This run uses the ASAP7 PDK with modified .lib files. The gates' delay, capacitance and power values were changed, so the results differ from those of the original ASAP7. The other PDK files (.lef, .gds, wire RC) are unchanged.

`src/rtl/coin_payer_pkg.sv`:
```
// ============================================================================
// Module   : coin_payer_pkg
// Purpose  : Shared constants and helpers for the coin_payer initiator:
//            one-hot state encoding, coin values and the coin-choice rule.
// Config   : COIN_PAYER_OVERPAY_EN selects the overpaying coin rule.
// Revision : 1.0 - initial release
// ============================================================================
`default_nettype none

package coin_payer_pkg;

    // One-hot FSM state encoding
    localparam logic [4:0] IDLE = 5'b00001;
    localparam logic [4:0] SEND = 5'b00010;
    localparam logic [4:0] GAP  = 5'b00100;
    localparam logic [4:0] WAIT = 5'b01000;
    localparam logic [4:0] DONE = 5'b10000;

    // Coin values in half-unit steps
    localparam logic [4:0] HALF = 5'd1;
    localparam logic [4:0] ONE  = 5'd2;

    // Returns 1 when the next coin should be a one-unit coin.
    function automatic logic pick_one(input logic [4:0] rem, input logic pref_one);
`ifdef COIN_PAYER_OVERPAY_EN
        // Always pay with one-unit coins; the final coin may overpay by a half.
        return pref_one && (rem != 5'd0);
`else
        // Never send a one-unit coin when only a half remains: exact payment.
        return pref_one && (rem >= 5'd2);
`endif
    endfunction

endpackage

`default_nettype wire

```
`src/rtl/coin_payer_timer.sv`:
```
// ============================================================================
// Module   : payer_timer
// Purpose  : Loadable 8-bit down-counter with zero flag, shared by the
//            inter-coin gap and the beverage wait timeout.
// Revision : 1.0 - initial release
// ============================================================================
`default_nettype none

module payer_timer (
    input  logic       clk_i,
    input  logic       rst_i,
    input  logic       load_i,
    input  logic [7:0] load_val_i,
    input  logic       dec_i,
    output logic       zero_o
);

    logic [7:0] cnt_q;

    // Load has priority over decrement; the count holds at zero.
    always_ff @(posedge clk_i) begin
        if (rst_i) begin
            cnt_q <= 8'd0;
        end else if (load_i) begin
            cnt_q <= load_val_i;
        end else if (dec_i && (cnt_q != 8'd0)) begin
            cnt_q <= cnt_q - 8'd1;
        end
    end

    assign zero_o = (cnt_q == 8'd0);

endmodule

`default_nettype wire

```
`src/rtl/coin_payer.sv`:
```
// ============================================================================
// Module   : coin_payer
// Purpose  : Customer-side initiator for the vending-machine coin interface.
//            Emits one-cycle coin pulses until the price is paid, waits for
//            the beverage and change pulses, and keeps saturating counts of
//            beverages and change received.
// Config   : COIN_PAYER_OVERPAY_EN - with pref_one, always pay one-unit
//            coins (may overpay by one half, one change pulse expected).
// Revision : 1.0 - initial release
// ============================================================================
`default_nettype none

module coin_payer
    import coin_payer_pkg::*;
#(
    parameter int PRICE_HALVES = 3,
    parameter int GAP_CYCLES   = 2,
    parameter int TIMEOUT      = 8,
    parameter int CNT_W        = 8
) (
    input  logic             sys_clk,
    input  logic             sys_rst,
    input  logic             buy_req,
    input  logic             buy_pref_one,
    output logic             po_money_one,
    output logic             po_money_half,
    input  logic             pi_beverage,
    input  logic             pi_money,
    output logic             busy,
    output logic             done,
    output logic             err_timeout,
    output logic             err_change,
    output logic [CNT_W-1:0] vend_cnt,
    output logic [CNT_W-1:0] change_cnt
);

    localparam logic [4:0]       PRICE_LD = 5'(PRICE_HALVES);
    // GAP timer counts down to zero, so GAP lasts exactly GAP_CYCLES cycles.
    localparam logic [7:0]       GAP_LD   = 8'(GAP_CYCLES - 1);
    localparam logic [7:0]       WAIT_LD  = 8'(TIMEOUT - 1);
    localparam logic [CNT_W-1:0] CNT_INC  = CNT_W'(1);

    logic [4:0] state_q, state_d;
    logic [4:0] rem_q, rem_d;
    logic       pref_q, pref_d;
    logic       over_q, over_d;      // last coin overpaid: one change pulse expected
    logic       one_q, one_d;
    logic       half_q, half_d;
    logic       busy_q, busy_d;
    logic       done_q, done_d;
    logic       eto_q, eto_d;
    logic       ech_q, ech_d;
    logic [CNT_W-1:0] vend_q, chg_q;

    logic       tmr_load, tmr_dec, tmr_zero;
    logic [7:0] tmr_val;

    logic       send_coin, coin_is_one, coin_pref;
    logic [4:0] coin_rem, coin_val;

    payer_timer u_timer (
        .clk_i      (sys_clk),
        .rst_i      (sys_rst),
        .load_i     (tmr_load),
        .load_val_i (tmr_val),
        .dec_i      (tmr_dec),
        .zero_o     (tmr_zero)
    );

    // Next-state, coin selection and output pulse decode.
    // A coin is registered on the edge entering SEND so it is visible during SEND.
    always_comb begin
        state_d     = state_q;
        rem_d       = rem_q;
        pref_d      = pref_q;
        over_d      = over_q;
        one_d       = 1'b0;
        half_d      = 1'b0;
        done_d      = 1'b0;
        eto_d       = 1'b0;
        ech_d       = 1'b0;
        tmr_load    = 1'b0;
        tmr_val     = 8'd0;
        tmr_dec     = 1'b0;
        send_coin   = 1'b0;
        coin_rem    = rem_q;
        coin_pref   = pref_q;
        coin_is_one = 1'b0;
        coin_val    = HALF;

        case (state_q)
            IDLE: begin
                if (buy_req) begin
                    state_d   = SEND;
                    pref_d    = buy_pref_one;
                    over_d    = 1'b0;
                    coin_rem  = PRICE_LD;
                    coin_pref = buy_pref_one;
                    send_coin = 1'b1;
                end
            end
            SEND: begin
                if (rem_q != 5'd0) begin
                    if (GAP_CYCLES == 0) begin
                        send_coin = 1'b1;
                    end else begin
                        state_d  = GAP;
                        tmr_load = 1'b1;
                        tmr_val  = GAP_LD;
                    end
                end else begin
                    state_d  = WAIT;
                    tmr_load = 1'b1;
                    tmr_val  = WAIT_LD;
                end
            end
            GAP: begin
                if (tmr_zero) begin
                    state_d   = SEND;
                    send_coin = 1'b1;
                end else begin
                    tmr_dec = 1'b1;
                end
            end
            WAIT: begin
                if (pi_beverage) begin
                    state_d = DONE;
                    done_d  = 1'b1;
                    ech_d   = (pi_money != over_q);
                end else if (tmr_zero) begin
                    state_d = IDLE;
                    eto_d   = 1'b1;
                end else begin
                    tmr_dec = 1'b1;
                end
            end
            DONE: begin
                state_d = IDLE;
            end
            default: begin
                state_d = IDLE;
            end
        endcase

        if (send_coin) begin
            state_d     = SEND;
            coin_is_one = pick_one(coin_rem, coin_pref);
            coin_val    = coin_is_one ? ONE : HALF;
            one_d       = coin_is_one;
            half_d      = !coin_is_one;
            if (coin_val > coin_rem) begin
                rem_d  = 5'd0;
                over_d = 1'b1;
            end else begin
                rem_d  = coin_rem - coin_val;
            end
        end

        busy_d = (state_d != IDLE);
    end

    // State and registered outputs; reset aborts any purchase in progress.
    always_ff @(posedge sys_clk) begin
        if (sys_rst) begin
            state_q <= IDLE;
            rem_q   <= 5'd0;
            pref_q  <= 1'b0;
            over_q  <= 1'b0;
            one_q   <= 1'b0;
            half_q  <= 1'b0;
            busy_q  <= 1'b0;
            done_q  <= 1'b0;
            eto_q   <= 1'b0;
            ech_q   <= 1'b0;
        end else begin
            state_q <= state_d;
            rem_q   <= rem_d;
            pref_q  <= pref_d;
            over_q  <= over_d;
            one_q   <= one_d;
            half_q  <= half_d;
            busy_q  <= busy_d;
            done_q  <= done_d;
            eto_q   <= eto_d;
            ech_q   <= ech_d;
        end
    end

    // Saturating counts of every beverage / change pulse, in any state.
    always_ff @(posedge sys_clk) begin
        if (sys_rst) begin
            vend_q <= '0;
            chg_q  <= '0;
        end else begin
            if (pi_beverage && (vend_q != '1)) begin
                vend_q <= vend_q + CNT_INC;
            end
            if (pi_money && (chg_q != '1)) begin
                chg_q <= chg_q + CNT_INC;
            end
        end
    end

    assign po_money_one  = one_q;
    assign po_money_half = half_q;
    assign busy          = busy_q;
    assign done          = done_q;
    assign err_timeout   = eto_q;
    assign err_change    = ech_q;
    assign vend_cnt      = vend_q;
    assign change_cnt    = chg_q;

endmodule

`default_nettype wire

```
`config.mk`:
```
export PLATFORM = asap7
export DESIGN_NAME = coin_payer
export DESIGN_NICKNAME = d
export VERILOG_FILES = /design/src/rtl/coin_payer_pkg.sv /design/src/rtl/coin_payer_timer.sv /design/src/rtl/coin_payer.sv
export SDC_FILE = /design/constraint.sdc
export NUM_CORES = 1
export LEC_CHECK = 0
export ABC_AREA = 0
export BUFFER_PORTS_ARGS = -buffer_cell BUFx2_ASAP7_75t_R
export CAP_MARGIN = 20
export CELL_PAD_IN_SITES_DETAIL_PLACEMENT = 1
export CELL_PAD_IN_SITES_GLOBAL_PLACEMENT = 2
export CORE_MARGIN = 2.5
export CORE_UTILIZATION = 38
export CORNER = TC
export DETAILED_ROUTE_END_ITERATION = 10
export GPL_TIMING_DRIVEN = 1
export HOLD_SLACK_MARGIN = 8.0
export PLACE_DENSITY_LB_ADDON = 0.1
export SLEW_MARGIN = 20
export SYNTH_ARGS = -nofsm -noshare
export SYNTH_HDL_FRONTEND = slang
export SYNTH_SLANG_ARGS = --single-unit
export TC_NLDM_LIB_FILES = /design/modified/asap7sc7p5t_AO_RVT_TT_nldm_211120.lib /design/modified/asap7sc7p5t_INVBUF_RVT_TT_nldm_220122.lib /design/modified/asap7sc7p5t_OA_RVT_TT_nldm_211120.lib /design/modified/asap7sc7p5t_SIMPLE_RVT_TT_nldm_211120.lib /design/modified/asap7sc7p5t_SEQ_RVT_TT_nldm_220123.lib
```
`constraint.sdc`:
```
# times in ps, capacitances in fF
create_clock -name sys_clk -period 526 [get_ports sys_clk]
set_input_delay 52.6 -clock sys_clk [delete_from_list [all_inputs] [get_ports sys_clk]]
set_output_delay 52.6 -clock sys_clk [all_outputs]
set_load 1 [all_outputs]
```
`asap7_excerpts/config.mk`:
```
# From asap7/config.mk (excerpt)
# The design's config.mk overrides what is set with ?=.
export DONT_USE_CELLS          = *x1p*_ASAP7* *xp*_ASAP7*
export DONT_USE_CELLS          += SDF* ICG*
export IO_PLACER_H             ?= M4
export IO_PLACER_V             ?= M5
export PLACE_DENSITY ?= 0.60
export MIN_ROUTING_LAYER       ?= M2
export MIN_CLK_ROUTING_LAYER   ?= M4
export MAX_ROUTING_LAYER       ?= M7
```
`asap7_excerpts/tech.lef`:
```
# From asap7/lef/asap7_tech_1x_201209.lef (excerpt)
LAYER M2
  TYPE ROUTING ;
  DIRECTION HORIZONTAL ;
  WIDTH 0.018 ;
  PITCH 0.045 0.036 ;
END M2
LAYER M3
  TYPE ROUTING ;
  DIRECTION VERTICAL ;
  PITCH 0.036 ;
  WIDTH 0.018 ;
END M3
LAYER M4
  TYPE ROUTING ;
  DIRECTION HORIZONTAL ;
  PITCH 0.048 ;
  WIDTH 0.024 ;
END M4
LAYER M5
  TYPE ROUTING ;
  DIRECTION VERTICAL ;
  PITCH 0.048 ;
  WIDTH 0.024 ;
END M5
LAYER M6
  TYPE ROUTING ;
  DIRECTION HORIZONTAL ;
  PITCH 0.064 ;
  WIDTH 0.032 ;
END M6
LAYER M7
  TYPE ROUTING ;
  DIRECTION VERTICAL ;
  PITCH 0.064 ;
  WIDTH 0.032 ;
  TYPE ROUTING ;
  DIRECTION VERTICAL ;
END M7
# From asap7/lef/asap7sc7p5t_28_R_1x_220121a.lef (excerpt)
SITE asap7sc7p5t
  CLASS CORE ;
  SIZE 0.054 BY 0.270 ;
END asap7sc7p5t
```
`asap7_excerpts/setRC.tcl`:
```
# From asap7/setRC.tcl (excerpt)
# Resistance in kohm and capacitance in fF, per um of wire. Final timing uses extracted values instead.
set_layer_rc -layer M2 -resistance 4.62311E-02 -capacitance 1.84542E-01
set_layer_rc -layer M3 -resistance 3.63251E-02 -capacitance 1.53955E-01
set_layer_rc -layer M4 -resistance 2.03083E-02 -capacitance 1.89434E-01
set_layer_rc -layer M5 -resistance 1.93005E-02 -capacitance 1.71593E-01
set_layer_rc -layer M6 -resistance 1.18619E-02 -capacitance 1.76146E-01
set_layer_rc -layer M7 -resistance 1.25311E-02 -capacitance 1.47030E-01
set_wire_rc -signal -resistance 3.23151E-02 -capacitance 1.73323E-01
set_wire_rc -clock -resistance 5.13971E-02 -capacitance 1.44549E-01
```
`asap7_excerpts/modified/cells.lib`:
```
/* modified .lib: these are not the original PDK's values */
/* An excerpt, not the whole library; the values are the modified ones that the flow read. Cells:
   for some kinds of gate, the type with the most total area after synthesis of run 1. Some cells of
   the worst setup path after synthesis of run 1 are included. Some of that path's arcs have their
   delay table, with only the index points near the path's slews and loads. Where several tables fit
   an arc's edges, the slowest sets its delay; tables that set no delay on this path are left out.
   The other tables are samples, cut to their first index points. Units and nominal conditions, the
   same in each file, are given once. Everything else is left out. */
/* /design/modified/asap7sc7p5t_AO_RVT_TT_nldm_211120.lib (modified) */
library (asap7sc7p5t_AO_RVT_TT_nldm_211120) {
  delay_model : table_lookup;
  capacitive_load_unit (1,ff);
  leakage_power_unit : "1pW";
  time_unit : "1ps";
  voltage_unit : "1V";
  nom_voltage : 0.7;
  lu_table_template (delay_template_7x7_x1) {
    variable_1 : input_net_transition;
    variable_2 : total_output_net_capacitance;
  }
  cell (AO21x1_ASAP7_75t_R) {
    area : 0.08748;
    leakage_power () {
      value : 88.5731;
    }
    pin (Y) {
      direction : output;
      function : "(A1 * A2) + (B)";
      max_capacitance : 46.08;
    }
    pin (A1) {
      direction : input;
      capacitance : 0.500422;
    }
    pin (A2) {
      direction : input;
      capacitance : 0.513018;
    }
    pin (B) {
      direction : input;
      capacitance : 0.513663;
    }
  }
  cell (AO32x1_ASAP7_75t_R) {
    area : 0.11664;
    pin (Y) {
      direction : output;
      function : "(A1 * A2 * A3) + (B1 * B2)";
      max_capacitance : 46.08;
      timing () {
        related_pin : "B2";
        timing_sense : positive_unate;
        timing_type : combinational;
        when : "(A1 * A2 * !A3 * B1)";
        cell_rise (delay_template_7x7_x1) {
          index_1 ("10, 20");
          index_2 ("0.72, 1.44");
          values ( \
            "27.6299, 32.2153", \
            "30.247, 34.8267" \
          );
        }
      }
    }
    pin (A1) {
      direction : input;
      capacitance : 0.452159;
    }
    pin (A2) {
      direction : input;
      capacitance : 0.375185;
    }
    pin (A3) {
      direction : input;
      capacitance : 0.418794;
    }
    pin (B1) {
      direction : input;
      capacitance : 0.398746;
    }
    pin (B2) {
      direction : input;
      capacitance : 0.36102;
    }
  }
}
/* /design/modified/asap7sc7p5t_INVBUF_RVT_TT_nldm_220122.lib (modified) */
library (asap7sc7p5t_INVBUF_RVT_TT_nldm_211120) {
  lu_table_template (delay_template_7x7_x1) {
    variable_1 : input_net_transition;
    variable_2 : total_output_net_capacitance;
  }
  power_lut_template (power_template_7x7_x1) {
    variable_1 : input_transition_time;
    variable_2 : total_output_net_capacitance;
  }
  cell (BUFx2_ASAP7_75t_R) {
    area : 0.0729;
    leakage_power () {
      value : 79.1271;
    }
    pin (Y) {
      direction : output;
      function : "A";
      max_capacitance : 92.16;
      timing () {
        related_pin : "A";
        timing_sense : positive_unate;
        timing_type : combinational;
        cell_rise (delay_template_7x7_x1) {
          index_1 ("5, 10");
          index_2 ("1.44, 2.88, 5.76");
          values ( \
            "16.2821, 19.47, 25.2144", \
            "17.9913, 21.1121, 26.9619" \
          );
        }
      }
    }
    pin (A) {
      direction : input;
      capacitance : 0.534279;
    }
  }
  cell (INVx1_ASAP7_75t_R) {
    area : 0.04374;
    leakage_power () {
      value : 63.4369;
    }
    pin (Y) {
      direction : output;
      function : "!A";
      max_capacitance : 46.08;
      timing () {
        related_pin : "A";
        timing_sense : negative_unate;
        timing_type : combinational;
        cell_rise (delay_template_7x7_x1) {
          index_1 ("20, 40");
          index_2 ("0.72, 1.44, 2.88");
          values ( \
            "16.5783, 21.8341, 30.2654", \
            "22.4366, 29.599, 40.3776" \
          );
        }
      }
      internal_power () {
        related_pin : "A";
        rise_power (power_template_7x7_x1) {
          index_1 ("5, 10, 20");
          index_2 ("0.72, 1.44, 2.88");
          values ( \
            "0.0875347, 0.089825, 0.0913723", \
            "0.0836906, 0.0858514, 0.086513", \
            "0.0823428, 0.0837086, 0.0864238" \
          );
        }
      }
    }
    pin (A) {
      direction : input;
      capacitance : 0.51454;
    }
  }
}
/* /design/modified/asap7sc7p5t_OA_RVT_TT_nldm_211120.lib (modified) */
library (asap7sc7p5t_OA_RVT_TT_nldm_211120) {
  lu_table_template (delay_template_7x7_x1) {
    variable_1 : input_net_transition;
    variable_2 : total_output_net_capacitance;
  }
  power_lut_template (power_template_7x7_x1) {
    variable_1 : input_transition_time;
    variable_2 : total_output_net_capacitance;
  }
  cell (OA211x2_ASAP7_75t_R) {
    area : 0.11664;
    leakage_power () {
      value : 190.135;
    }
    pin (Y) {
      direction : output;
      function : "(A1 * B * C) + (A2 * B * C)";
      max_capacitance : 92.16;
      internal_power () {
        related_pin : "C";
        when : "(!A1 * A2 * B)";
        rise_power (power_template_7x7_x1) {
          index_1 ("5, 10, 20");
          index_2 ("1.44, 2.88");
          values ( \
            "0.195223, 0.201635", \
            "0.193178, 0.199735", \
            "0.191722, 0.197776" \
          );
        }
      }
    }
    pin (A1) {
      direction : input;
      capacitance : 0.47833;
    }
    pin (A2) {
      direction : input;
      capacitance : 0.50657;
    }
    pin (B) {
      direction : input;
      capacitance : 0.385936;
    }
    pin (C) {
      direction : input;
      capacitance : 0.396365;
    }
  }
  cell (OA21x2_ASAP7_75t_R) {
    area : 0.10206;
    pin (Y) {
      direction : output;
      function : "(A1 * B) + (A2 * B)";
      max_capacitance : 92.16;
      timing () {
        related_pin : "A2";
        timing_sense : positive_unate;
        timing_type : combinational;
        cell_rise (delay_template_7x7_x1) {
          index_1 ("10, 20, 40");
          index_2 ("1.44, 2.88, 5.76");
          values ( \
            "28.327, 33.0662, 41.2706", \
            "32.3551, 37.1377, 45.3341", \
            "39.2907, 44.1388, 52.3961" \
          );
        }
      }
    }
    pin (A1) {
      direction : input;
      capacitance : 0.54359;
    }
    pin (A2) {
      direction : input;
      capacitance : 0.573193;
    }
    pin (B) {
      direction : input;
      capacitance : 0.561201;
    }
  }
}
/* /design/modified/asap7sc7p5t_SIMPLE_RVT_TT_nldm_211120.lib (modified) */
library (asap7sc7p5t_SIMPLE_RVT_TT_nldm_211120) {
  lu_table_template (delay_template_7x7_x1) {
    variable_1 : input_net_transition;
    variable_2 : total_output_net_capacitance;
  }
  cell (AND2x2_ASAP7_75t_R) {
    area : 0.08748;
    leakage_power () {
      value : 185.735;
    }
    pin (Y) {
      direction : output;
      function : "(A * B)";
      max_capacitance : 92.16;
      timing () {
        related_pin : "B";
        timing_sense : positive_unate;
        timing_type : combinational;
        cell_rise (delay_template_7x7_x1) {
          index_1 ("20, 40");
          index_2 ("1.44, 2.88");
          values ( \
            "32.2807, 37.0763", \
            "39.1087, 44.0215" \
          );
        }
      }
    }
    pin (A) {
      direction : input;
      capacitance : 0.517159;
    }
    pin (B) {
      direction : input;
      capacitance : 0.563165;
    }
  }
  cell (FAx1_ASAP7_75t_R) {
    area : 0.20412;
    leakage_power () {
      value : 197.336;
    }
    pin (CON) {
      direction : output;
      function : "(!A * !B) + (!A * !CI) + (!B * !CI)";
      max_capacitance : 46.08;
      timing () {
        related_pin : "B";
        timing_sense : negative_unate;
        timing_type : combinational;
        when : "(A * !CI)";
        cell_fall (delay_template_7x7_x1) {
          index_1 ("20, 40");
          index_2 ("1.44, 2.88, 5.76");
          values ( \
            "21.8035, 29.2139, 43.7591", \
            "27.3256, 34.8764, 49.5481" \
          );
        }
      }
    }
    pin (SN) {
      direction : output;
      function : "(A * B * !CI) + (A * !B * CI) + (!A * B * CI) + (!A * !B * !CI)";
      max_capacitance : 46.08;
    }
    pin (A) {
      direction : input;
      capacitance : 1.69907;
    }
    pin (B) {
      direction : input;
      capacitance : 1.85694;
    }
    pin (CI) {
      direction : input;
      capacitance : 1.38985;
    }
  }
  cell (NAND2x1_ASAP7_75t_R) {
    area : 0.08748;
    leakage_power () {
      value : 108.57;
    }
    pin (Y) {
      direction : output;
      function : "(!A) + (!B)";
      max_capacitance : 46.08;
      timing () {
        related_pin : "B";
        timing_sense : negative_unate;
        timing_type : combinational;
        cell_fall (delay_template_7x7_x1) {
          index_1 ("20, 40");
          index_2 ("1.44, 2.88, 5.76");
          values ( \
            "15.4684, 20.9399, 30.663", \
            "19.9411, 27.3372, 38.6505" \
          );
        }
      }
    }
    pin (A) {
      direction : input;
      capacitance : 0.930772;
    }
    pin (B) {
      direction : input;
      capacitance : 0.930911;
    }
  }
  cell (NOR2x1_ASAP7_75t_R) {
    area : 0.08748;
    leakage_power () {
      value : 56.6233;
    }
    pin (Y) {
      direction : output;
      function : "(!A * !B)";
      max_capacitance : 46.08;
      timing () {
        related_pin : "A";
        timing_sense : negative_unate;
        timing_type : combinational;
        cell_rise (delay_template_7x7_x1) {
          index_1 ("5, 10");
          index_2 ("0.72, 1.44");
          values ( \
            "7.50189, 9.76969", \
            "8.71725, 11.003" \
          );
        }
      }
    }
    pin (A) {
      direction : input;
      capacitance : 0.991346;
    }
    pin (B) {
      direction : input;
      capacitance : 1.00701;
    }
  }
  cell (OR4x1_ASAP7_75t_R) {
    area : 0.10206;
    leakage_power () {
      value : 102.151;
    }
    pin (Y) {
      direction : output;
      function : "(A) + (B) + (C) + (D)";
      max_capacitance : 46.08;
      timing () {
        related_pin : "A";
        timing_sense : positive_unate;
        timing_type : combinational;
        cell_rise (delay_template_7x7_x1) {
          index_1 ("5, 10, 20");
          index_2 ("0.72, 1.44, 2.88");
          values ( \
            "13.3615, 16.3966, 22.1613", \
            "15.0395, 18.0602, 23.8303", \
            "17.9252, 20.9477, 26.7253" \
          );
        }
      }
    }
    pin (A) {
      direction : input;
      capacitance : 0.602137;
    }
    pin (B) {
      direction : input;
      capacitance : 0.557374;
    }
    pin (C) {
      direction : input;
      capacitance : 0.553255;
    }
    pin (D) {
      direction : input;
      capacitance : 0.572904;
    }
  }
  cell (XNOR2x2_ASAP7_75t_R) {
    area : 0.16038;
    leakage_power () {
      value : 241.268;
    }
    pin (Y) {
      direction : output;
      function : "(A * B) + (!A * !B)";
      max_capacitance : 92.16;
      timing () {
        related_pin : "A";
        timing_sense : positive_unate;
        timing_type : combinational;
        when : "B";
        cell_rise (delay_template_7x7_x1) {
          index_1 ("5, 10, 20");
          index_2 ("1.44, 2.88, 5.76");
          values ( \
            "24.1316, 28.2042, 35.1981", \
            "25.404, 29.476, 36.4713", \
            "27.8814, 31.9399, 38.9092" \
          );
        }
      }
    }
    pin (A) {
      direction : input;
      capacitance : 0.787851;
    }
    pin (B) {
      direction : input;
      capacitance : 0.761682;
    }
  }
}
/* /design/modified/asap7sc7p5t_SEQ_RVT_TT_nldm_220123.lib (modified) */
library (asap7sc7p5t_SEQ_RVT_TT_nldm_220123) {
  lu_table_template (delay_template_7x7) {
    variable_1 : input_net_transition;
    variable_2 : total_output_net_capacitance;
  }
  power_lut_template (passive_power_template_7x1) {
    variable_1 : input_transition_time;
  }
  cell (DFFHQNx1_ASAP7_75t_R) {
    area : 0.2916;
    leakage_power () {
      value : 261.9;
    }
    pin (QN) {
      direction : output;
      function : "IQN";
      max_capacitance : 46.08;
      timing () {
        related_pin : "CLK";
        timing_sense : non_unate;
        timing_type : rising_edge;
        cell_rise (delay_template_7x7) {
          index_1 ("5, 10");
          index_2 ("1.44, 2.88, 5.76");
          values ( \
            "62.1102, 71.6339, 87.603", \
            "64.1876, 73.7134, 89.6803" \
          );
        }
      }
    }
    pin (CLK) {
      direction : input;
      capacitance : 0.474736;
      internal_power () {
        when : "(!D * !QN)";
        fall_power (passive_power_template_7x1) {
          index_1 ("5, 10, 20");
          values ( \
            "0.418901, 0.416396, 0.412089" \
          );
        }
      }
    }
    pin (D) {
      direction : input;
      capacitance : 0.558822;
    }
    ff (IQN,IQNN) {
      clocked_on : "CLK";
      next_state : "!D";
    }
  }
}
```
(results with the modified .lib)
# [Yosys cells after proc, flatten, opt, wreduce, memory -nomap -nowiden]
# Cells that the tools add are included.
[totals] wordCells=72 regBits=42 inputBits=6 out_inout_bits=22
[classes] n_reduce_logical=13 n_lt_le_gt_ge=2 addsub=4 eq_ne=8 bitwise_logic=3 muxes=29
[ops] operator="two-way mux 5 bit" n=8
[ops] operator="case mux 5 bit (4 select lines)" n=1
[ops] operator="adder 8 x 1 -> 8 bit (second input constant)" n=2
[ops] operator="two-way mux 8 bit" n=2
[ops] operator="inequality test 8 bit (second input constant)" n=2
[ops] operator="two-way mux 1 bit" n=12
[ops] operator="zero test 8 bit" n=1
[ops] operator="nonzero test 8 bit" n=1
[ops] operator="subtractor 8 x 1 -> 8 bit (second input constant)" n=1
[ops] operator="two-way mux 3 bit" n=2
[ops] operator="OR reduction 3 bit" n=2
[ops] operator="== test 5 x 1 -> 1 bit (second input constant)" n=1
[ops] operator="== test 5 x 2 -> 1 bit (second input constant)" n=1
[ops] operator="== test 5 x 3 -> 1 bit (second input constant)" n=1
[ops] operator="== test 5 x 4 -> 1 bit (second input constant)" n=1
[ops] operator=">= comparator 5 x 2 -> 1 bit (second input constant)" n=1
[ops] operator="greater-than comparator 2 x 5 -> 1 bit" n=1
[ops] operator="inequality test 5 x 1 -> 1 bit (second input constant)" n=1
[ops] operator="nonzero test 5 bit" n=1
[ops] operator="subtractor 5 x 2 -> 5 bit" n=1
[ops] operator="logical AND 1 bit" n=4
[ops] operator="two-way mux 4 bit" n=1
[ops] operator="case mux 1 bit (2 select lines)" n=2
[ops] operator="OR reduction 2 bit" n=2
[ops] operator="5 further kinds" n=7

# [Logic depth before layout (Yosys ltp)]
# Gate-level depths: netlist of run 1.
[logic_depth] ltp_word=8 ltp_mapped=9

# [Modules after synthesis]
# A second synthesis of run 1 with hierarchy kept.
[unflattened] hier_cells=257 hier_area_um2=32.047
[by_module_without_submodules] mod="coin_payer" area_each_um2=23.882 instances=1 cells_each=192
[by_module_without_submodules] mod="payer_timer" area_each_um2=8.165 instances=1 cells_each=65

# [Least setup slack after synthesis of run 1]
# No wires, ideal clock.
[synth_timing] path_type="flip-flop to flip-flop" start="register state_q[2]" end="register rem_q[2]" setup_slack_ps=123.0 arrival_ps=378.7 required_time_ps=501.7 path_stages_with_launch=10 period_less_slack_ps=403.0 path_cell_list="DFFHQNx1 > AND3x4 > AND4x2 > NAND2x1 > NAND2x2 > FAx1 > INVx1 > AND2x2 > AO32x1 > OA21x2"
[synth_between] elab_chain_len=7 elab_cells_between_ends=11 classes_between="add/sub (1); order compare (2); eq/ne (2); mux (5); reduce/logical (1)"
[synth_rtl] item="start: declaration" line="coin_payer.sv:43" rtl="logic [4:0] state_q, state_d;"
[synth_rtl] item="start signal: assignment" line="coin_payer.sv:176" rtl="state_q <= state_d;"
[synth_rtl] item="== test 5 x 1 -> 1 bit" line="coin_payer.sv:91" rtl="case (state_q)"
[synth_rtl] item="two-way mux 5 bit" line="coin_payer.sv:91"
[synth_rtl] item=">= comparator 5 x 2 -> 1 bit" line="coin_payer_pkg.sv:30" rtl="return pref_one && (rem >= 5'd2);"
[synth_rtl] item="logical AND 1 bit" line="coin_payer_pkg.sv:30"
[synth_rtl] item="two-way mux 2 bit" line="coin_payer.sv:148" rtl="coin_val = coin_is_one ? ONE : HALF;"
[synth_rtl] item="subtractor 5 x 2 -> 5 bit or greater-than comparator 2 x 5 -> 1 bit (tied branches)" line="coin_payer.sv:155, coin_payer.sv:151"
[synth_rtl] item="two-way mux 5 bit" line="coin_payer.sv:151" rtl="if (coin_val > coin_rem) begin"
[synth_rtl] item="end signal: assignment" line="coin_payer.sv:177" rtl="rem_q <= rem_d;"
[synth_rtl] item="end: declaration" line="coin_payer.sv:44" rtl="logic [4:0] rem_q, rem_d;"
# Several ways; a longest one is shown, not always the timed one.
# A chain may end at the register's enable or synchronous reset.

# [Worst setup path after layout of run 1]
# Same ends and word-level chain as after synthesis.

# [The excerpt's cells in the synthesized netlist of run 1]
[synth_cell_usage] lib_cell="DFFHQNx1" n=42 area_um2=12.247
[synth_cell_usage] lib_cell="INVx1" n=37 area_um2=1.618
[synth_cell_usage] lib_cell="OA211x2" n=12 area_um2=1.400
[synth_cell_usage] lib_cell="NAND2x1" n=15 area_um2=1.312
[synth_cell_usage] lib_cell="AND2x2" n=13 area_um2=1.137
[synth_cell_usage] lib_cell="OA21x2" n=11 area_um2=1.123
[synth_cell_usage] lib_cell="OR4x1" n=10 area_um2=1.021
[synth_cell_usage] lib_cell="XNOR2x2" n=6 area_um2=0.962
[synth_cell_usage] lib_cell="AO21x1" n=8 area_um2=0.700
[synth_cell_usage] lib_cell="NOR2x1" n=6 area_um2=0.525
[synth_cell_usage] lib_cell="BUFx2" n=3 area_um2=0.219
[synth_cell_usage] lib_cell="FAx1" n=1 area_um2=0.204
[synth_cell_usage] lib_cell="AO32x1" n=1 area_um2=0.117
[synth_cell_usage] lib_cell="types not in the excerpt (22)" n=60 area_um2=7.115
[synth_cell_usage] lib_cell="total" n=225 area_um2=29.699

# [Slew, load and delay along the worst setup path after synthesis of run 1]
# No wires, ideal clock.
[synth_launch] path_type="flip-flop to flip-flop" launch_clock_arrival_ps=0.0
[synth_arcs] lib_cell="DFFHQNx1" pins="CLK->QN" edge_in_out="rise->rise" input_slew_ps=0.0 load_cap_fF=4.44 cell_delay_ps=78.2 t_out_ps=78.2
[synth_arcs] lib_cell="AND3x4" pins="B->Y" edge_in_out="rise->rise" input_slew_ps=59.9 load_cap_fF=1.20 cell_delay_ps=48.7 t_out_ps=126.9
[synth_arcs] lib_cell="AND4x2" pins="D->Y" edge_in_out="rise->rise" input_slew_ps=15.6 load_cap_fF=3.66 cell_delay_ps=59.6 t_out_ps=186.5
[synth_arcs] lib_cell="NAND2x1" pins="B->Y" edge_in_out="rise->fall" input_slew_ps=36.4 load_cap_fF=2.92 cell_delay_ps=26.4 t_out_ps=212.9
[synth_arcs] lib_cell="NAND2x2" pins="A->Y" edge_in_out="fall->rise" input_slew_ps=32.1 load_cap_fF=2.85 cell_delay_ps=26.7 t_out_ps=239.5
[synth_arcs] lib_cell="FAx1" pins="B->CON" edge_in_out="rise->fall" input_slew_ps=28.7 load_cap_fF=1.67 cell_delay_ps=25.4 t_out_ps=264.9
[synth_arcs] lib_cell="INVx1" pins="A->Y" edge_in_out="fall->rise" input_slew_ps=31.7 load_cap_fF=1.08 cell_delay_ps=23.2 t_out_ps=288.1
[synth_arcs] lib_cell="AND2x2" pins="B->Y" edge_in_out="rise->rise" input_slew_ps=26.2 load_cap_fF=1.55 cell_delay_ps=34.7 t_out_ps=322.8
[synth_arcs] lib_cell="AO32x1" pins="B2->Y" edge_in_out="rise->rise" input_slew_ps=17.0 load_cap_fF=0.57 cell_delay_ps=28.5 t_out_ps=351.4
[synth_arcs] lib_cell="OA21x2" pins="A2->Y" edge_in_out="rise->rise" input_slew_ps=14.8 load_cap_fF=0.56 cell_delay_ps=27.3 t_out_ps=378.7
[synth_capture] arrival_ps=378.7 required_time_ps=501.7 setup_slack_ps=123.0

(results with the modified .lib)
==> results of run 1 <==
==> registers in the layout, summed over array words and instances (netlist names) <==
name	count
err_timeout	1
change_cnt	8
state_q	5
vend_cnt	8
rem_q	5
po_money_one	1
u_timer.cnt_q	8
done	1
po_money_half	1
pref_q	1
over_q	1
err_change	1
busy	1
==> synthesized netlist by cell type (all sizes together) <==
library cell  number
INV               37
AO22               1
AOI211             3
NAND2             17
AND5               2
OA211             12
XNOR2              6
AND4               6
OA21              11
AND3              13
AOI21              5
OR4               10
OR5                2
BUF                3
AO21               9
AO32               1
NAND3              3
NOR2               6
XOR2               1
OAI22              1
OAI21              1
OR2                3
AND2              15
FA                 1
NOR3               2
DFFHQN            42
OR3               10
AO221              2
==> layer usage <==
layer,GRT usage [%],share of wire (%)
M2,8.526,44
M3,7.245,47
M4,1.369,5.1
M5,1.062,3.2
M6,0,0
M7,0,0
==> critical path: stages (launching register included) <==
cell and delay [ps]:
DFFHQNx1 96, AND3x4 51, AND4x2 62, NAND2x1 29, NAND2x2 30, FAx1 28
INVx1 27, AND2x2 37, AO32x1 29, OA21x2 28
==> metrics by stage <==
| stage | cell area [um^2] | setup slack (ps) |
|---|---|---|
| 2_1_floorplan | 29.70 | 123.0 |
| 3_3_place_gp | 33.49 | 106.2 |
| 3_5_place_dp | 33.49 | 98.61 |
| 4_1_cts | 34.09 | 96.64 |
| 5_1_grt | 34.09 | 76.90 |
| 6_report | 34.09 | 95.49 |
==> kinds of logic after synthesis <==
group,after synthesis,share of synthesized area [%]
simple gates,89,30.49
compound gates,46,17.62
fa+ha+maj,1,0.6873
xor+xnor,7,3.780
flops,42,41.24
buf+inv,40,6.186
==> final cells by class <==
| cell class | count | area, um^2 |
|---|---|---|
| clock buffers | 5 | 0.3645 |
| clock inverters | 3 | 0.2333 |
| fillers | 508 | 41.96 |
| inverters | 37 | 1.618 |
| multi-input cells | 143 | 15.62 |
| flip-flops and latches | 42 | 12.25 |
| well taps | 64 | 1.866 |
| repair buffers | 29 | 2.143 |
==> worst min path at each step <==
| stage | to | cells past startpoint |
|---|---|---|
| after floorplan | done$_SDFF_PP0_ | 1 |
| after CTS | state_q[3]$_SDFF_PP0_ | 2 |
| after global placement | change_cnt[7]$_SDFFE_PP0P_ | 1 |
| after global routing | done$_SDFF_PP0_ | 2 |
| after detailed placement | change_cnt[7]$_SDFFE_PP0P_ | 1 |
| final | pref_q$_SDFF_PP0_ | 2 |
==> power breakdown <==
group / internal, uW / leakage, uW / switching, uW
Sequential: 71.2 / 0.0106 / 2.93
Clock: 7.54 / 0.000515 / 32.3
Combinational: 10.0 / 0.0219 / 14.1
==> results.toml, run 1 <==
[routing]
num_vias = 2004
routed_wl_um = 592
wirelength_m2_um = 261
wl_m4_um = 30
ant_nets = 0
wl_per_cell_um = 1.833
drt_iter0_drc = 51
drc = 0
dr_wl_m3_um = 280
vias_per_cell = 6.204
dr.pass1.iters = 2

[placement]
place.gp.congestion = 0.5172
io_buffers = 27
dp_hpwl_um = 454.7
placedCellCount = 315

[cts]
cts_tree = "built"
numCtsBuffers = 5
clk_latency_ps = 53
ctsResizeCount = 0
post-cts-setup-buffers = 0
clock-sinks = 42
ctsHtreeMaxLevel = 2
postCtsHoldBufs = 0
clk_pin_slew_ps = 40
cts_buffer_depth = 2
cts_root_buf = "BUFx2"

[synth]
synth_seq_cells = 42
avgSynthCellArea_um2 = 0.1320
ys_top_cells_by_area = "DFFHQNx1 (41%), INVx1 (5.4%), OA211x2 (4.7%)"
ys_seq_area_share_pct = 41.24
synth_fp_nets = 232
syn_area_um2 = 29.70
yosysTopAreaCell = "DFFHQNx1"
syn_inst = 225
synth_top_area_share_pct = 41.24
ys_types = 35
yosys_warnings = 1

[floorplanning]
num_io_pins = 28
die_area_um2 = 191.5
die_y_um = 13.84
core_um2 = 76.05
die_w_um = 13.84
num_rows = 32
start_util_pct = 39.05

[timing]
rsz0062_at_grt = "no"
post-route-min-period_ps = 430.5
hold_viol = 0
holdWs_ps = 22.39
tightest_slew_ps = 77.90
setup-tns-final_ps = 0
slew_headroom_pct = 75.65
period_share_pct = 81.85
skew_ps = 5.742
fmax_mhz = 2323
drv_slew = 0
report.final.setup_viol = 0

[worst_setup_path]
reg2reg_to = "rem_q[2]$_SDFFE_PP0P_"
critPathMaxFanout = 6
crit_path_start_kind = "flop"
crit_path_end_kind = "flop"
arrival_ps = 469
timing.rr.start = "state_q[2]$_SDFF_PP0_"
worstSetupEndpoint = "rem_q[2]$_SDFFE_PP0P_"
startpoint = "state_q[2]$_SDFF_PP0_"
worstPathRequired_ps = 565
r2r_slack_ps = 95
reg2regPathDepth = 9
path_class = "flop to flop"

[cells_and_area]
final_cell_mix = "DFFHQNx1 (42), INVx1 (37), BUFx2 (32)"
antenna_cells = 0
nets = 265
final_core_util_pct = 44.82
drive_gt1_share_pct = 35.52
final_cells = 323
mostFrequentLayoutCell = "DFFHQNx1"
area_growth_pct = 14.78

[min_path]
hp-start = "sys_rst"
holdCritPathClass = "input port to flop"

[pwr]
p_leak_uw = 0.03300
vdd_drop_max_mv = 0.9379
power_uw = 138.3
p_per_area_mw_per_mm2 = 4056

[global_routing]
grt_max_degree = 15
grt_pass1_wl_um = 962
grt_overflow_total = 0
grt_pass1_vias = 1916
gr-usage-all-layers_pct = 3.756

[run_status]
status = "finished, final reports clean"

[job]
drv_cap = 0
No activity file was read; power rests on OpenSTA's default activity.
==> inputs of run 2 (changes only) <==
CORE_UTILIZATION = 34   (was 38)
clock period = 396 ps   (was 526 ps; I/O delays follow)
(results with the modified .lib)
==> run 2 against run 1 <==
Critical path depth is the same. Final cell count grew 4.0%. Global-route usage shrank 0.22 points. Design area grew 3.1%. Power grew 33%. Maximum frequency grew 12%. Clock power grew 26%. Sequential power grew 32%.
==> results.toml, run 2 (synthesis gave the netlist of run 1 again) <==
[run_status]
status = "finished, final reports clean"

[floorplanning]
die_w_um = 14.35
num_rows = 33
die_y_um = 14.35
core_um2 = 82.76
num_io_pins = 28
start_util_pct = 35.89
die_area_um2 = 205.8

[routing]
ant_nets = 0
vias_per_cell = 6.021
drc = 0
dr.pass1.iters = 4
drt_iter0_drc = 97
dr_wl_m3_um = 286
wl_m4_um = 29
routed_wl_um = 604
num_vias = 2023
wirelength_m2_um = 274
wl_per_cell_um = 1.798

[timing]
skew_ps = 5.380
tightest_slew_ps = 78.81
slew_headroom_pct = 75.37
rsz0062_at_grt = "yes"
post-route-min-period_ps = 385.5
holdWs_ps = 10.57
report.final.setup_viol = 0
hold_viol = 0
period_share_pct = 97.34
drv_slew = 0
fmax_mhz = 2594
layout_setup_ws_ps = 10.53

[cts]
clock-sinks = 42
numCtsBuffers = 5
cts_buffer_depth = 2
clk_pin_slew_ps = 37
clk_latency_ps = 52
cts_tree = "built"
cts_root_buf = "BUFx2"
ctsHtreeMaxLevel = 2

[worst_setup_path]
crit_slowest_cell = "DFFHQNx1"
cpLargestDelayFamily = "compound AO/OA/AOI/OAI gates"
worst_path_most_repeated_cell = "OA211x2"
crit_path_end_kind = "flop"
critPathMaxFanout = 3
path_class = "flop to flop"
arrival_ps = 423
cpPeakStageDelay_ps = 80
crit_path_start_kind = "flop"
cp_num_buf_inv = 2
worstPathRequired_ps = 434
cp_cell_sequence = "BUFx3, NAND2x2, OR5x1, OA211x2, FAx1, INVx1, AND2x2, OAI22x1, OA211x2"

[cells_and_area]
final_core_util_pct = 42.48
antenna_cells = 0
nets = 276
fillers = 544
mostFrequentLayoutCell = "DFFHQNx1"
final_cell_mix = "DFFHQNx1 (42), INVx1 (38), BUFx2 (33)"
fin_area_um2 = 35.15
area_growth_pct = 18.36
drive_gt1_share_pct = 38.52

[pwr]
power_frac_clock_pct = 27.4
p_per_area_mw_per_mm2 = 5227
p_leak_uw = 0.03412
sw_frac_of_total_pct = 35.32
power_uw = 183.7
p_switching_uw = 64.89
power_frac_comb_pct = 19.2
seq_power_share_pct = 53.4
intPower_uw = 118.8
vdd_drop_max_mv = 1.385

[min_path]
holdCritPathClass = "input port to flop"

[global_routing]
grt_max_degree = 24
grt_overflow_total = 0
gr-usage-all-layers_pct = 3.534
grt_pass1_wl_um = 972
grt_pass1_vias = 1971

[placement]
place_area_um2 = 34.31
post-place-ws_ps = 0.8211
dp_hpwl_um = 467.3
io_buffers = 27
place.gp.congestion = 0.5114

[job]
drv_cap = 0
-- run 2: changes by cell type in the layout (fill, tap and decap cells not counted) --
cell / change
BUFx3: +10
NAND2x1: -2
INVx4: -2
INVx3: +1
NAND2x2: +2
INVx1: +1
BUFx2: +1
-- run 2: worst paths after layout --
path | startpoint | end | slack [ps] | depth (start not counted)
worst max-delay path | state_q[2]$_SDFF_PP0_ | rem_q[3]$_SDFFE_PP0P_ | 11 | 9
worst min-delay path | sys_rst | state_q[3]$_SDFF_PP0_ | 11 | 2
worst max register to register | state_q[2]$_SDFF_PP0_ | rem_q[3]$_SDFFE_PP0P_ | 11 | 9
worst min register to register | change_cnt[7]$_SDFFE_PP0P_ | change_cnt[7]$_SDFFE_PP0P_ | 67 | 1
-- run 2: routing by layer --
metal	part of all wire, %	vias up	global-route usage, %
M1	-	861	-
M2	45	1065	8.468
M3	47	79	6.781
M4	4.8	18	1.113
M5	2.2	0	0.7107
M6	0	0	0
M7	0	-	0
-- run 2: timing repair --
item,CTS,global route
resized for setup,0,1
setup buffers,1,1
hold endpoints to repair,0,1
setup endpoints to repair,1,2
pin swaps,0,8
hold buffers,0,1
-- run 2: per-stage QoR --
step	cells	TNS (ps)
6_report	336	0
5_1_grt	336	-5.257
4_1_cts	334	0
3_5_place_dp	325	0
3_3_place_gp	325	0
2_1_floorplan	225	-1.953
-- run 2: final cells by class --
type,instances,area (um^2),area share (%)
Inverter,37,1.618,4.604
Clock buffer,5,0.3645,1.037
Tap cell,66,1.925,5.475
Timing Repair Buffer,40,3.091,8.793
Clock inverter,3,0.1750,0.4977
Sequential cell,42,12.25,34.84
Multi-Input combinational cell,143,15.73,44.75
-- run 2: worst register-to-register path, stage delays in order (launching register included) --
cell and delay [ps]:
DFFHQNx1 80, BUFx3 27, NAND2x2 11, OR5x1 49, OA211x2 59, FAx1 27
INVx1 24, AND2x2 38, OAI22x1 17, OA211x2 41
-- run 2: power by group through the flow --
| stage | Clock, uW | Combinational (uW) | Sequential [uW] |
|---|---|---|---|
| global route | 55.8 | 37.6 | 98.3 |
| detailed placement | 0 | 35.4 | 102 |
| CTS | 52.5 | 35.5 | 98.0 |
| global placement | 0 | 35.4 | 102 |
| finish | 50.4 | 35.3 | 98.0 |
| floorplan | 0 | 26.7 | 102 |
==> inputs of run 3 (changes only) <==
MAX_ROUTING_LAYER = M5   (was default)
(results with the modified .lib)
==> run 3 against run 2 <==
Final cell count is 0.30% lower. Design area fell by 0.37%. Sequential share of layout area increased by 0.13 points. Critical path depth stayed put. Clock skew down 0.39 ps. Worst hold slack worse by 0.60 ps.
==> results.toml, run 3 (synthesis gave the netlist of run 1 again) <==
[cells_and_area]
nets = 275
final_cell_mix = "DFFHQNx1 (42), INVx1 (37), BUFx2 (32)"
area_growth_pct = 17.92
mostFrequentLayoutCell = "DFFHQNx1"
fillers = 543
drive_gt1_share_pct = 38.29
antenna_cells = 0

[timing]
report.final.setup_viol = 0
fmax_mhz = 2621
drv_slew = 0
skew_ps = 4.990
layout_setup_ws_ps = 14.53
rsz0062_at_grt = "no"
holdWs_ps = 9.963
hold_viol = 0
slew_headroom_pct = 74.87
post-route-min-period_ps = 381.5
period_share_pct = 96.33
tightest_slew_ps = 80.41

[floorplanning]
die_area_um2 = 205.8
num_io_pins = 28
num_rows = 33
die_w_um = 14.35
start_util_pct = 35.89
die_y_um = 14.35
core_um2 = 82.76

[placement]
place.gp.congestion = 0.5583
post-place-ws_ps = 3.675
io_buffers = 27
dp_hpwl_um = 462.2

[routing]
wl_m4_um = 33
drt_iter0_drc = 57
wirelength_m2_um = 273
routed_wl_um = 603
wl_per_cell_um = 1.800
drc = 0
ant_nets = 0
dr_wl_m3_um = 282
vias_per_cell = 6.033
dr.pass1.iters = 2
num_vias = 2021

[pwr]
power_frac_comb_pct = 19.1
power_frac_clock_pct = 27.4
p_per_area_mw_per_mm2 = 5228
seq_power_share_pct = 53.5
p_switching_uw = 64.46
p_leak_uw = 0.03396
intPower_uw = 118.6
sw_frac_of_total_pct = 35.21
vdd_drop_max_mv = 1.518

[worst_setup_path]
critPathMaxFanout = 3
r2r_slack_ps = 15
worstPathRequired_ps = 434
crit_path_end_kind = "flop"
path_class = "flop to flop"
timing.rr.start = "state_q[2]$_SDFF_PP0_"
reg2reg_to = "rem_q[3]$_SDFFE_PP0P_"
crit_path_start_kind = "flop"
reg2regPathDepth = 9
arrival_ps = 420

[cts]
numCtsBuffers = 5
clk_latency_ps = 52
ctsHtreeMaxLevel = 2
cts_tree = "built"
clk_pin_slew_ps = 37
clock-sinks = 42
cts_buffer_depth = 2
ctsResizeCount = 0
postCtsHoldBufs = 0
cts_root_buf = "BUFx2"

[run_status]
status = "finished, final reports clean"

[global_routing]
grt_max_degree = 24
grt_overflow_total = 0
gr-usage-all-layers_pct = 4.589
grt_pass1_wl_um = 970
grt_pass1_vias = 1987

[min_path]
hp-start = "sys_rst"
hold_end = "state_q[3]$_SDFF_PP0_"
min_path_cells = 2
holdCritPathClass = "input port to flop"

[job]
drv_cap = 0
-- run 3: cell types whose count changed in the layout (fill, tap and decap cells not counted) --
cell	previous run	this run
INVx1	38	37
NAND2x1	13	14
INVx3	1	0
BUFx2	33	32
NAND2x2	4	3
INVx2	1	3
-- run 3: metal layers --
| layer | GRT usage [%] | vias to the layer above | part of all wire, % |
|---|---|---|---|
| M7 | - | - | 0 |
| M6 | - | 0 | 0 |
| M5 | 0.8068 | 0 | 2.5 |
| M4 | 1.208 | 18 | 5.5 |
| M3 | 6.909 | 81 | 47 |
| M2 | 8.137 | 1063 | 45 |
| M1 | - | 859 | - |
-- run 3: what timing repair did --
action                     CTS  global route
setup buffers                2             0
setup endpoints to repair    1             1
pin swaps                    0             3
-- run 3: critical path: stages, from the launching register on --
cell	delay (ps)
DFFHQNx1	77
AND3x4	43
AND4x2	58
OR3x1	28
NAND2x2	18
FAx1	26
INVx1	23
AND2x2	37
OAI22x1	17
OA211x2	41
-- run 3: power by group through the flow --
stage | Combinational (uW) | Clock (uW) | Sequential (uW)
floorplan | 26.7 | 0 | 102
global placement | 35.4 | 0 | 102
detailed placement | 35.2 | 0 | 102
CTS | 35.4 | 52.0 | 98.0
global route | 37.3 | 55.3 | 98.3
finish | 34.9 | 50.2 | 98.0
-- run 3: area by class of cell --
cell class | count | area (um^2) | share of cell area [%]
Clock buffer | 5 | 0.3645 | 1.041
Clock inverter | 3 | 0.1750 | 0.4996
Inverter | 37 | 1.618 | 4.621
Multi-Input combinational cell | 143 | 15.67 | 44.75
Sequential cell | 42 | 12.25 | 34.97
Tap cell | 66 | 1.925 | 5.495
Timing Repair Buffer | 39 | 3.018 | 8.618
-- run 3: through the flow --
stage,area (um^2),TNS [ps],std cells,power [uW],util [%]
final,35.02,0,335,183.1,42.32
after floorplan,29.76,-1.953,225,128.9,-
after detailed placement,34.31,0,325,137.3,41.46
after global placement,34.31,0,325,137.6,41.46
after global routing,35.02,0,335,190.9,42.32
after CTS,35.02,0,335,185.4,42.32
-- run 3: worst max path at each step --
stage                          start               endpoint  slack (ps)  cells past startpoint
6_report       state_q[2]$_SDFF_PP0_  rem_q[3]$_SDFFE_PP0P_          15                      9
5_1_grt        state_q[2]$_SDFF_PP0_  rem_q[3]$_SDFFE_PP0P_        0.03                      9
4_1_cts        state_q[4]$_SDFF_PP0_  rem_q[3]$_SDFFE_PP0P_          13                      9
3_5_place_dp   state_q[2]$_SDFF_PP0_  rem_q[3]$_SDFFE_PP0P_           4                      9
3_3_place_gp   state_q[2]$_SDFF_PP0_  rem_q[3]$_SDFFE_PP0P_           8                      9
2_1_floorplan  state_q[2]$_SDFF_PP0_  rem_q[3]$_SDFFE_PP0P_          -2                      9
